File: config.mk
export PLATFORM = asap7
export DESIGN_NAME = spi_mem_arbiter
export DESIGN_NICKNAME = d
export VERILOG_FILES = /design/src/rtl/rv_mem_pkg.sv /design/src/rtl/spi_mem_arbiter_load_extend.sv /design/src/rtl/spi_mem_arbiter.sv
export SDC_FILE = /design/constraint.sdc
export NUM_CORES = 1
export LEC_CHECK = 0
export BUFFER_PORTS_ARGS = -buffer_cell BUFx2_ASAP7_75t_R
export CORE_MARGIN = 0.5
export CORE_UTILIZATION = 41
export CORNER = WC
export CTS_BUF_LIST = BUFx2_ASAP7_75t_R BUFx4_ASAP7_75t_R BUFx8_ASAP7_75t_R
export CTS_CLUSTER_DIAMETER = 8
export DETAILED_ROUTE_END_ITERATION = 6
export PLACE_DENSITY = 0.73
export SKIP_LAST_GASP = 1
export SLEW_MARGIN = 20
export SYNTH_ARGS = -nofsm -noshare
export SYNTH_HDL_FRONTEND = slang
export SYNTH_SLANG_ARGS = --single-unit
export TNS_END_PERCENT = 30
File: constraint.sdc
# times in ps, capacitances in fF
create_clock -name clk -period 1080 [get_ports clk]
set_input_delay 162 -clock clk [delete_from_list [all_inputs] [get_ports clk]]
set_output_delay 162 -clock clk [all_outputs]
set_load 1 [all_outputs]
File: src/rtl/rv_mem_pkg.sv
// rv_mem_pkg: shared encodings for the SPI memory access path (FSM states, access sizes, bus owners).
package rv_mem_pkg;

   typedef enum logic [1:0] {IDLE, BUSY, RESP, DRAIN} state_t;

   typedef enum logic [1:0] {
      SZ_BYTE = 2'b00,
      SZ_HALF = 2'b01,
      SZ_WORD = 2'b10
   } size_t;

   typedef enum logic {
      OWN_IF = 1'b0,
      OWN_LS = 1'b1
   } owner_t;

endpackage

File: src/rtl/spi_mem_arbiter_load_extend.sv
// load_extend: selects byte/half/word from a little-endian fetched word and sign- or zero-extends it.
module load_extend
   import rv_mem_pkg::*;
(
   input  logic [31:0] raw,
   input  logic [1:0]  size,
   input  logic        zero_ext,
   output logic [31:0] result
);

   always_comb
      result = size == SZ_BYTE ? {{24{~zero_ext & raw[7]}}, raw[7:0]} :
               size == SZ_HALF ? {{16{~zero_ext & raw[15]}}, raw[15:0]} :
               raw;

endmodule

File: src/rtl/spi_mem_arbiter.sv
// spi_mem_arbiter: shares one SPI read engine between instruction fetch and load unit,
// with tie arbitration, start/done sequencing, a BUSY watchdog and load data extension.
module spi_mem_arbiter
   import rv_mem_pkg::*;
#(
   parameter int ADDR_W  = 24,
   parameter bit PRIO_LS = 1'b1,
   parameter int TIMEOUT = 1023
) (
   input  logic              clk,
   input  logic              rst_n,
   input  logic              if_req,
   input  logic [ADDR_W-1:0] if_addr,
   output logic              if_valid,
   output logic [31:0]       if_rdata,
   input  logic              ls_req,
   input  logic [ADDR_W-1:0] ls_addr,
   input  logic [1:0]        ls_size,
   input  logic              ls_unsigned,
   output logic              ls_valid,
   output logic [31:0]       ls_rdata,
   output logic              err,
   output logic              mem_start,
   output logic [ADDR_W-1:0] mem_addr,
   input  logic [31:0]       mem_rdata,
   input  logic              mem_done,
   output logic              busy
);

   localparam int CNT_W = $clog2(TIMEOUT + 1);

   state_t            state, state_d;
   owner_t            owner, owner_d, last_owner, last_owner_d;
   logic [1:0]        size_q, size_d;
   logic              uns_q, uns_d;
   logic [CNT_W-1:0]  cnt, cnt_d;
   logic              mem_start_d, if_valid_d, ls_valid_d, err_d, busy_d, timeout, pick_ls;
   logic [ADDR_W-1:0] mem_addr_d;
   logic [31:0]       if_rdata_d, ls_rdata_d, ext_data;

   load_extend u_ext (
      .raw      (mem_rdata),
      .size     (size_q),
      .zero_ext (uns_q),
      .result   (ext_data)
   );

   // On a tie, round-robin hands the bus to whichever requester was not served last.
   always_comb
      pick_ls = if_req && ls_req ? (PRIO_LS || last_owner == OWN_IF) : ls_req;

   always_comb begin
      state_d      = state;
      owner_d      = owner;
      last_owner_d = last_owner;
      size_d       = size_q;
      uns_d        = uns_q;
      cnt_d        = cnt;
      mem_addr_d   = mem_addr;
      mem_start_d  = 1'b0;
      if_valid_d   = 1'b0;
      ls_valid_d   = 1'b0;
      err_d        = 1'b0;
      if_rdata_d   = if_rdata;
      ls_rdata_d   = ls_rdata;
      timeout      = 1'b0;
      case (state)
         IDLE:
            if (if_req || ls_req) begin
               owner_d     = pick_ls ? OWN_LS : OWN_IF;
               mem_addr_d  = pick_ls ? ls_addr : if_addr;
               size_d      = ls_size;
               uns_d       = ls_unsigned;
               cnt_d       = '0;
               mem_start_d = 1'b1;
               state_d     = BUSY;
            end
         BUSY: begin
            cnt_d   = cnt + 1'b1;
            timeout = !mem_done && cnt_d == CNT_W'(TIMEOUT);
            if (mem_done || timeout) begin
               state_d    = RESP;
               err_d      = timeout;
               if_valid_d = owner == OWN_IF;
               ls_valid_d = owner == OWN_LS;
               if_rdata_d = owner == OWN_IF ? (timeout ? 32'd0 : mem_rdata) : if_rdata;
               ls_rdata_d = owner == OWN_LS ? (timeout ? 32'd0 : ext_data) : ls_rdata;
            end else
               mem_start_d = 1'b1;
         end
         RESP: begin
            last_owner_d = owner;
            state_d      = DRAIN;
         end
         DRAIN:
            if (!mem_done)
               state_d = IDLE;
      endcase
      busy_d = state_d != IDLE;
   end

   always_ff @(posedge clk)
      if (!rst_n) begin
         state      <= IDLE;
         owner      <= OWN_IF;
         last_owner <= OWN_IF;
         size_q     <= 2'b00;
         uns_q      <= 1'b0;
         cnt        <= '0;
         mem_addr   <= '0;
         mem_start  <= 1'b0;
         if_valid   <= 1'b0;
         ls_valid   <= 1'b0;
         err        <= 1'b0;
         if_rdata   <= '0;
         ls_rdata   <= '0;
         busy       <= 1'b0;
      end else begin
         state      <= state_d;
         owner      <= owner_d;
         last_owner <= last_owner_d;
         size_q     <= size_d;
         uns_q      <= uns_d;
         cnt        <= cnt_d;
         mem_addr   <= mem_addr_d;
         mem_start  <= mem_start_d;
         if_valid   <= if_valid_d;
         ls_valid   <= ls_valid_d;
         err        <= err_d;
         if_rdata   <= if_rdata_d;
         ls_rdata   <= ls_rdata_d;
         busy       <= busy_d;
      end

endmodule

==> impl_metrics.yaml, run 1 <==
floorplanning:
  die_x_um: 15.6
  fp.coreArea_um2: 208
  num_rows: 53
  dieArea_um2: 244
  io_pins: 181
  initial_utilization_pct: 42.2
  die_y_um: 15.6
clock_network:
  cts_tree: "done"
  cts-resized-gates: 0
  clkSinkCount: 109
  clkTransAtPathRegs_ps: 50
  clockBufferDepth: 2
  cts_inserted_buffers: 9
  cts_hold_buf: 0
  insertion_delay_ps: 100
  clockRootBuffer: "BUFx4"
  post-cts-setup-buffers: 0
  h-tree-depth: 3
setup_path:
  critical_path.cell_chain: "BUFx2, OR4x1, OR4x1, BUFx2, AO21x1, BUFx2, AOI221x1"
  crit_slowest_cell: "BUFx2"
  path_max_fanout: 43
  crit_path_end_kind: "flip-flop"
  cp.arrival_ps: 706
  worstPathRequired_ps: 1149
  critPathLaunchType: "primary input"
  cp_common_cell: "BUFx2"
  path_class: "primary input to flip-flop"
  cp_slowest_stage_delay_ps: 98
  cp.buffers_inverters: 3
  r2r_setup_slack_ps: 456
  crit_family: "buffers and inverters"
layout:
  fill_cells: 1095
  final_common_cell: "BUFx2"
  area_growth_pct: 13.6
  layout_common_cells: "187 x BUFx2, 108 x DFFHQNx1, 105 x INVx1"
  post-route-cell-area_um2: 99.5
  n_antenna_cell: 0
  nNetsFinal: 918
  layout-drive-gt1-share_pct: 41.1
synth:
  ys_ff_latch: 109
  ys_seq_area_share_pct: 36.3
  syn-cell-area_um2: 87.6
  synth_cell_types: 24
  avgSynthCellArea_um2: 0.121
  synth_cells: 725
  synth_nets: 813
  yosysWarningCount: 1
power_and_ir_drop:
  pwr-share-clk_pct: 20.9
  switching_share_pct: 31.6
  p_leak_nw: 1290
  intPower_mw: 0.169
  p_switching_mw: 0.0783
  vdd_drop_max_uv: 961
  combPwrFrac_pct: 33.1
  power.density_mw_per_mm2: 2490
  seq_power_share_pct: 46.1
sta:
  setup_tns_ps: 0
  hold_viol: 0
  timing.slew.headroom_pct: 31.9
  finalWorstPathRequiredPeriod_ps: 637
  worst_pin_slew_ps: 218
  max_clock_freq_mhz: 1570
  drv_slew: 0
  fin_skew_ps: 8.21
  period_share_pct: 59.0
  grt_setup_unrepaired: "no"
  setup_viol: 0
detailed_routing:
  vias_per_cell: 7.33
  drt-pass1-iter-count: 4
  wl_m3_um: 860
  wl_um: 1920
  drc: 0
  route.layer.m2.wl_um: 762
  ant_nets: 0
  dr_wl_m4_um: 248
  dr.first_iter.drc_count: 140
  wl_per_cell_um: 2.04
  vias: 6896
grt:
  grt_usage_pct: 9.46
  grt_max_degree: 52
  grt_pass1_wl_um: 3020
  overflow: 0
  grt_pass1_vias: 6073
run:
  drv_cap: 0
placement:
  hpwl_um: 1350
  io_buffers: 180
  gp_congestion: 0.556
  place_area_um2: 96.7
run_status:
  status: "finished, final reports clean"
min_path:
  min_path_type: "flip-flop to flip-flop"
==> stage by stage <==
step	worst slack, ps	hold slack, ps	power (mW)	util, %	instances
3_5_place_dp	358	89.2	0.199	46.5	919
2_1_floorplan	622	86.1	0.187	-	725
4_1_cts	462	90.8	0.248	47.5	935
3_3_place_gp	364	90.2	0.199	46.3	916
5_1_grt	440	93.9	0.256	47.9	941
6_report	443	89.9	0.248	47.9	941
==> path summary, 6_finish.rpt <==
check	from	depth (start not counted)	end
max reg2reg	cnt[4]	6	ls_rdata[15]
min reg2reg	ls_rdata[13]	1	ls_rdata[13]
min	ls_rdata[13]	1	ls_rdata[13]
max	mem_done	7	ls_rdata[15]
==> final cells by class <==
type | instances | area (um^2) | area share (%)
multi-input cells | 405 | 42.9 | 43.0
clock buffers | 11 | 1.27 | 1.27
clock inverters | 5 | 0.729 | 0.732
repair buffers | 197 | 15.0 | 15.1
inverters | 108 | 4.77 | 4.79
flip-flops and latches | 109 | 31.8 | 31.9
well taps | 106 | 3.09 | 3.11
==> power groups by stage <==
stage / Combinational [mW] / Sequential, mW / Clock (mW)
floorplan: 0.0693 / 0.117 / 0
global placement: 0.0794 / 0.120 / 0
detailed placement: 0.0798 / 0.120 / 0
CTS: 0.0800 / 0.115 / 0.0526
global route: 0.0865 / 0.115 / 0.0551
finish: 0.0821 / 0.114 / 0.0518
==> worst register-to-register path, delay by kind of cell, from the launching register on <==
| family | cells | stage delay [ps] |
|---|---|---|
| simple gates | 2 | 186 |
| buf+inv | 2 | 184 |
| flops | 1 | 115 |
| compound gates | 2 | 111 |
==> cell usage after synthesis <==
| master | count | area share (%) |
|---|---|---|
| NOR3x1 | 3 | 0.55 |
| OR4x1 | 3 | 0.35 |
| OA21x2 | 48 | 5.6 |
| OR3x1 | 6 | 0.60 |
| INVx1 | 108 | 5.4 |
| AOI21x1 | 1 | 0.13 |
| AND5x1 | 40 | 5.3 |
| BUFx6f | 5 | 0.83 |
| BUFx3 | 2 | 0.20 |
| AO21x1 | 97 | 9.7 |
| NAND2x1 | 6 | 0.60 |
| AND2x2 | 38 | 3.8 |
| OR2x2 | 4 | 0.40 |
| BUFx12f | 2 | 0.60 |
| AO32x1 | 17 | 2.3 |
| OA211x2 | 35 | 4.7 |
| OAI21x1 | 26 | 3.5 |
| OR5x1 | 3 | 0.40 |
| AOI211x1 | 1 | 0.20 |
| DFFHQNx1 | 109 | 36 |
| AOI221x1 | 24 | 5.6 |
| AND3x1 | 49 | 4.9 |
| BUFx2 | 94 | 7.8 |
| NOR2x1 | 4 | 0.40 |
==> per-layer routing <==
metal | global-route usage (%) | part of all wire [%] | vias to the layer above
M6 | 0 | 0 | 0
M3 | 17.1 | 45 | 504
M2 | 22.8 | 40 | 3575
M7 | 0 | 0 | -
M1 | - | - | 2737
M4 | 4.61 | 13 | 80
M5 | 2.01 | 2.5 | 0
==> flip-flops by register name, summed over array words and instances (netlist names) <==
| register | count |
|---|---|
| size_q | 2 |
| mem_addr | 24 |
| owner | 1 |
| if_valid | 1 |
| state | 2 |
| busy | 1 |
| ls_valid | 1 |
| ls_rdata | 32 |
| if_rdata | 32 |
| cnt | 10 |
| err | 1 |
| mem_start | 1 |
| uns_q | 1 |
==> cells by family after synthesis <==
group           share of synthesized area, %
flops                                   36.3
compound gates                          31.6
buf+inv                                 14.8
simple gates                            17.3
Note: power is estimated with default switching activity, not from simulation.
==> run 2, diff against run 1 <==
--- a/config.mk
+++ b/config.mk
@@ -5,6 +5,7 @@
 export SDC_FILE = /design/constraint.sdc
 export NUM_CORES = 1
 export LEC_CHECK = 0
+export ABC_AREA = 1
 export BUFFER_PORTS_ARGS = -buffer_cell BUFx2_ASAP7_75t_R
 export CORE_MARGIN = 0.5
 export CORE_UTILIZATION = 41
@@ -12,7 +13,7 @@
 export CTS_BUF_LIST = BUFx2_ASAP7_75t_R BUFx4_ASAP7_75t_R BUFx8_ASAP7_75t_R
 export CTS_CLUSTER_DIAMETER = 8
 export DETAILED_ROUTE_END_ITERATION = 6
-export PLACE_DENSITY = 0.73
+export PLACE_DENSITY = 0.75
 export SKIP_LAST_GASP = 1
 export SLEW_MARGIN = 20
 export SYNTH_ARGS = -nofsm -noshare
==> constraint.sdc (replaced) <==
# times in ps, capacitances in fF
create_clock -name clk -period 570 [get_ports clk]
set_input_delay 85.5 -clock clk [delete_from_list [all_inputs] [get_ports clk]]
set_output_delay 85.5 -clock clk [all_outputs]
set_load 1 [all_outputs]
==> impl_metrics.yaml, run 2 <==
run_status:
  status: "finished, final reports clean"
sta:
  finalWorstPathRequiredPeriod_ps: 535
  worst_slack_ps: 35.2
  worst_pin_slew_ps: 233
  setup_tns_ps: 0
  period_share_pct: 93.8
  hold_viol: 0
  setup_viol: 0
  fin_skew_ps: 12.1
  grt_setup_unrepaired: "no"
  max_clock_freq_mhz: 1870
  timing.slew.headroom_pct: 27.1
  drv_slew: 0
layout:
  nNetsFinal: 985
  layout_common_cells: "191 x BUFx2, 121 x INVx1, 108 x DFFHQNx1"
  n_antenna_cell: 0
  layoutNonFillerInstCount: 1012
  area_growth_pct: 17.3
  ff_latch_area_um2: 31.8
  multiInputGateArea_um2: 50.3
  final_common_cell: "BUFx2"
  fill_cells: 1143
  reg_top3: "if_rdata x32, ls_rdata x32, mem_addr x24"
  layout-drive-gt1-share_pct: 38.1
  final_util_pct: 48.8
setup_path:
  r2r_setup_slack_ps: 35
  cp.arrival_ps: 615
  cp.buffers_inverters: 1
  path_class: "flip-flop to flip-flop"
  crit_slowest_cell: "DFFHQNx1"
  critPathLaunchType: "flip-flop"
  worstRegToRegCells: 9
  regToRegStartpoint: "cnt[0]"
  reg2reg_to: "if_rdata[7]"
  cp_slowest_stage_delay_ps: 123
  worstPathRequired_ps: 650
  crit_path_end_kind: "flip-flop"
  critical_path.cell_chain: "NOR2x2, NAND2x2, NOR2x1, XOR2x2, NOR2x2, OAI21x1, BUFx2, OAI21x1, AOI21x1"
  crit_family: "simple AND/OR/NAND/NOR gates"
  path_max_fanout: 15
floorplanning:
  die_x_um: 16.0
  num_rows: 55
  initial_utilization_pct: 41.6
  fp.coreArea_um2: 222
  die_y_um: 16.0
  io_pins: 181
  dieArea_um2: 257
detailed_routing:
  drc: 0
  vias: 6679
  wl_um: 1860
  dr.first_iter.drc_count: 111
  vias_per_cell: 6.60
  drt-pass1-iter-count: 4
  ant_nets: 0
  wl_per_cell_um: 1.83
synth:
  yosysMostFrequentCell: "INVx1"
  synth_common_cells: "123 x INVx1, 109 x DFFHQNx1, 87 x AOI21x1, 83 x OAI21x1, 56 x AND2x2"
  synth.area.top_cells: "DFFHQNx1 34%, AOI21x1 11%, OAI21x1 10%"
  syn-cell-area_um2: 92.5
  ys_ff_latch: 109
  synth_top_area_share_pct: 34.4
  synth_cell_types: 27
  ys_seq_area_share_pct: 34.4
  yosysWarningCount: 1
  synth_cells: 746
  synth_nets: 834
  yosys.area.top_type: "DFFHQNx1"
  avgSynthCellArea_um2: 0.124
  ys.flop_type: "DFFHQNx1"
  synth_async_sr_flop_share_pct: 0
clock_network:
  cts_tree: "done"
  clockBufferDepth: 2
  post-cts-setup-buffers: 0
  clkTransAtPathRegs_ps: 52
  cts_inserted_buffers: 9
  clkSinkCount: 109
  cts_hold_buf: 0
  insertion_delay_ps: 106
  clockRootBuffer: "BUFx4"
  h-tree-depth: 3
  cts-resized-gates: 0
min_path:
  min_path_type: "primary input to flip-flop"
  whs_endpoint: "size_q[0]"
  min_path_cells: 2
  hp-start: "ls_size[0]"
power_and_ir_drop:
  fin_total_pwr_mw: 0.418
  vdd_drop_max_uv: 1250
  power.density_mw_per_mm2: 3850
  p_leak_nw: 1280
grt:
  grt_pass1_vias: 6233
  grt_pass1_wl_um: 3010
  grt_max_degree: 64
  grt_usage_pct: 8.87
  overflow: 0
placement:
  hpwl_um: 1390
  gp_congestion: 0.570
  dp_cells: 996
  io_buffers: 180
  dpl_worst_slack_ps: 46.7
run:
  drv_cap: 0
-- run 2: per-layer routing --
layer	up-vias	routed length (um)	track usage, %	share of wire [%]
M3	390	830	15.8	45
M1	2714	-	-	-
M4	76	221	4.06	12
M2	3497	748	21.3	40
M5	2	54	2.48	2.9
M7	-	0	0	0
M6	0	0	0	0
-- run 2: logic make-up after synthesis --
logic type / count (synthesis) / synth area share (%)
compound gates: 280 / 34.4
buf+inv: 184 / 11.2
simple gates: 169 / 19.3
flops: 109 / 34.4
xor+xnor: 4 / 0.694
-- run 2: cell type report --
cell class                 instances  area share [%]
timing repair buffer             199            13.8
clock buffer                       9           0.847
tap                              110            2.96
inverter                         125            5.16
multi-input combinational        453            46.4
clock inverter                     7            1.59
sequential                       109            29.3
-- run 2: power by group --
part	internal, mW	leakage, nW	total (mW)	switching [mW]
Sequential	0.194	288	0.199	0.00443
Clock	0.0316	30.9	0.102	0.0700
Combinational	0.0486	960	0.117	0.0677
-- run 2: worst max path at each step --
stage	from	to	slack, ps	cells past startpoint
after floorplan	cnt[0]	if_rdata[0]	86	9
after global placement	cnt[0]	if_rdata[7]	59	9
after detailed placement	cnt[0]	if_rdata[7]	47	9
after CTS	cnt[0]	if_rdata[8]	38	9
after global routing	cnt[0]	if_rdata[8]	17	9
final	cnt[0]	if_rdata[7]	35	9
-- run 2: stage by stage --
step / hold slack [ps] / instance area (um^2)
2_1_floorplan: 96.5 / 92.5
3_3_place_gp: 92.2 / 106
3_5_place_dp: 93.1 / 106
4_1_cts: 9.01 / 109
5_1_grt: 3.58 / 109
6_report: 12.8 / 109
==> run 3, diff against run 2 <==
--- a/config.mk
+++ b/config.mk
@@ -13,7 +13,9 @@
 export CTS_BUF_LIST = BUFx2_ASAP7_75t_R BUFx4_ASAP7_75t_R BUFx8_ASAP7_75t_R
 export CTS_CLUSTER_DIAMETER = 8
 export DETAILED_ROUTE_END_ITERATION = 6
+export GPL_ROUTABILITY_DRIVEN = 0
 export PLACE_DENSITY = 0.75
+export RECOVER_POWER = 100
 export SKIP_LAST_GASP = 1
 export SLEW_MARGIN = 20
 export SYNTH_ARGS = -nofsm -noshare
==> impl_metrics.yaml, run 3 (same netlist as run 2, synthesis figures left out) <==
placement:
  place_area_um2: 106
  hpwl_um: 1390
  io_buffers: 180
grt:
  grt_pass1_vias: 6233
  grt_pass1_wl_um: 3010
  grt_usage_pct: 8.87
  overflow: 0
  grt_max_degree: 64
sta:
  setup_viol: 0
  fin_skew_ps: 12.1
  setup_tns_ps: 0
  hold_viol: 0
  grt_setup_unrepaired: "no"
  worst_pin_slew_ps: 233
  finalWorstPathRequiredPeriod_ps: 535
  timing.slew.headroom_pct: 27.1
  max_clock_freq_mhz: 1870
  period_share_pct: 93.8
  drv_slew: 0
setup_path:
  reg2reg_to: "if_rdata[7]"
  critical_path.cell_chain: "NOR2x2, NAND2x2, NOR2x1, XOR2x2, NOR2x2, OAI21x1, BUFx2, OAI21x1, AOI21x1"
  r2r_setup_slack_ps: 35
  worstPathRequired_ps: 650
  worstRegToRegCells: 9
  path_max_fanout: 15
  cp_slowest_stage_delay_ps: 123
  path_class: "flip-flop to flip-flop"
  regToRegStartpoint: "cnt[0]"
  crit_slowest_cell: "DFFHQNx1"
  cp.arrival_ps: 615
  crit_path_end_kind: "flip-flop"
  critPathLaunchType: "flip-flop"
layout:
  fill_cells: 1145
  nNetsFinal: 985
  layout_common_cells: "192 x BUFx2, 121 x INVx1, 108 x DFFHQNx1"
  area_growth_pct: 17.3
  reg_top3: "if_rdata x32, ls_rdata x32, mem_addr x24"
  post-route-cell-area_um2: 108
  layout-drive-gt1-share_pct: 38.1
  n_antenna_cell: 0
  final_common_cell: "BUFx2"
detailed_routing:
  drt-pass1-iter-count: 4
  wl_um: 1850
  dr_wl_m4_um: 223
  wl_per_cell_um: 1.83
  wl_m3_um: 829
  dr.first_iter.drc_count: 111
  route.layer.m2.wl_um: 747
  ant_nets: 0
  vias: 6674
  vias_per_cell: 6.59
  drc: 0
min_path:
  min_path_cells: 2
  whs_endpoint: "size_q[0]"
  min_path_type: "primary input to flip-flop"
  hp-start: "ls_size[0]"
floorplanning:
  die_y_um: 16.0
  fp.coreArea_um2: 222
  die_x_um: 16.0
  num_rows: 55
  initial_utilization_pct: 41.6
  dieArea_um2: 257
  io_pins: 181
clock_network:
  cts_tree: "done"
  clockRootBuffer: "BUFx4"
  cts_inserted_buffers: 9
  cts_hold_buf: 0
  cts-resized-gates: 0
  clkTransAtPathRegs_ps: 52
  clockBufferDepth: 2
  clkSinkCount: 109
  h-tree-depth: 3
  insertion_delay_ps: 106
  post-cts-setup-buffers: 0
run_status:
  status: "finished, final reports clean"
power_and_ir_drop:
  p_leak_nw: 1280
  fin_total_pwr_mw: 0.418
  power.density_mw_per_mm2: 3850
  vdd_drop_max_uv: 1250
run:
  drv_cap: 0
run 3: cell types whose count changed in the layout (fill, tap and decap cells not counted):
cell	before	now
BUFx2	191	192
BUFx5	1	0
run 3: how the worst max path moves through the flow:
stage            from           end  slack, ps  cells after the start
2_1_floorplan  cnt[0]   if_rdata[0]         86                      9
3_3_place_gp   cnt[0]   if_rdata[7]         59                      9
3_5_place_dp   cnt[0]   if_rdata[7]         47                      9
4_1_cts        cnt[0]   if_rdata[8]         38                      9
5_1_grt        cnt[0]  ls_rdata[24]         17                      9
6_report       cnt[0]   if_rdata[7]         35                      9
run 3: layer usage:
layer / vias up / GRT usage (%)
M4: 76 / 4.06
M6: 0 / 0
M1: 2714 / -
M5: 2 / 2.48
M2: 3490 / 21.3
M3: 392 / 15.8
M7: - / 0
run 3: metrics by stage:
stage / hold slack, ps / utilization (%) / setup slack [ps] / std cells
floorplan: 96.5 / - / 86.4 / 746
global placement: 92.2 / 47.7 / 58.6 / 996
detailed placement: 93.1 / 47.7 / 46.7 / 996
CTS: 9.01 / 48.8 / 38.4 / 1012
global route: 3.58 / 48.8 / 16.6 / 1012
finish: 12.8 / 48.8 / 35.3 / 1012
run 3: layout make-up:
cell class,count,area (um^2),area share [%]
Clock buffer,9,0.919,0.847
Multi-Input combinational cell,453,50.3,46.4
Inverter,125,5.60,5.16
Clock inverter,7,1.72,1.59
Timing Repair Buffer,199,14.9,13.7
Tap cell,110,3.21,2.96
Sequential cell,109,31.8,29.3
run 3: worst max-delay path: cells and delay by family, from the launching register on:
kind                   cells  cell delay, ps
AO/OA/AOI/OAI              3              85
flip-flops                 1             123
AND/OR/NAND/NOR            4             137
XOR/XNOR                   1              79
buffers and inverters      1              84
run 3: where the power goes:
part           total (mW)  switching, mW  internal [mW]
combinational       0.117         0.0677         0.0486
clock               0.102         0.0700         0.0316
sequential          0.199        0.00443          0.194
total               0.418          0.142          0.274
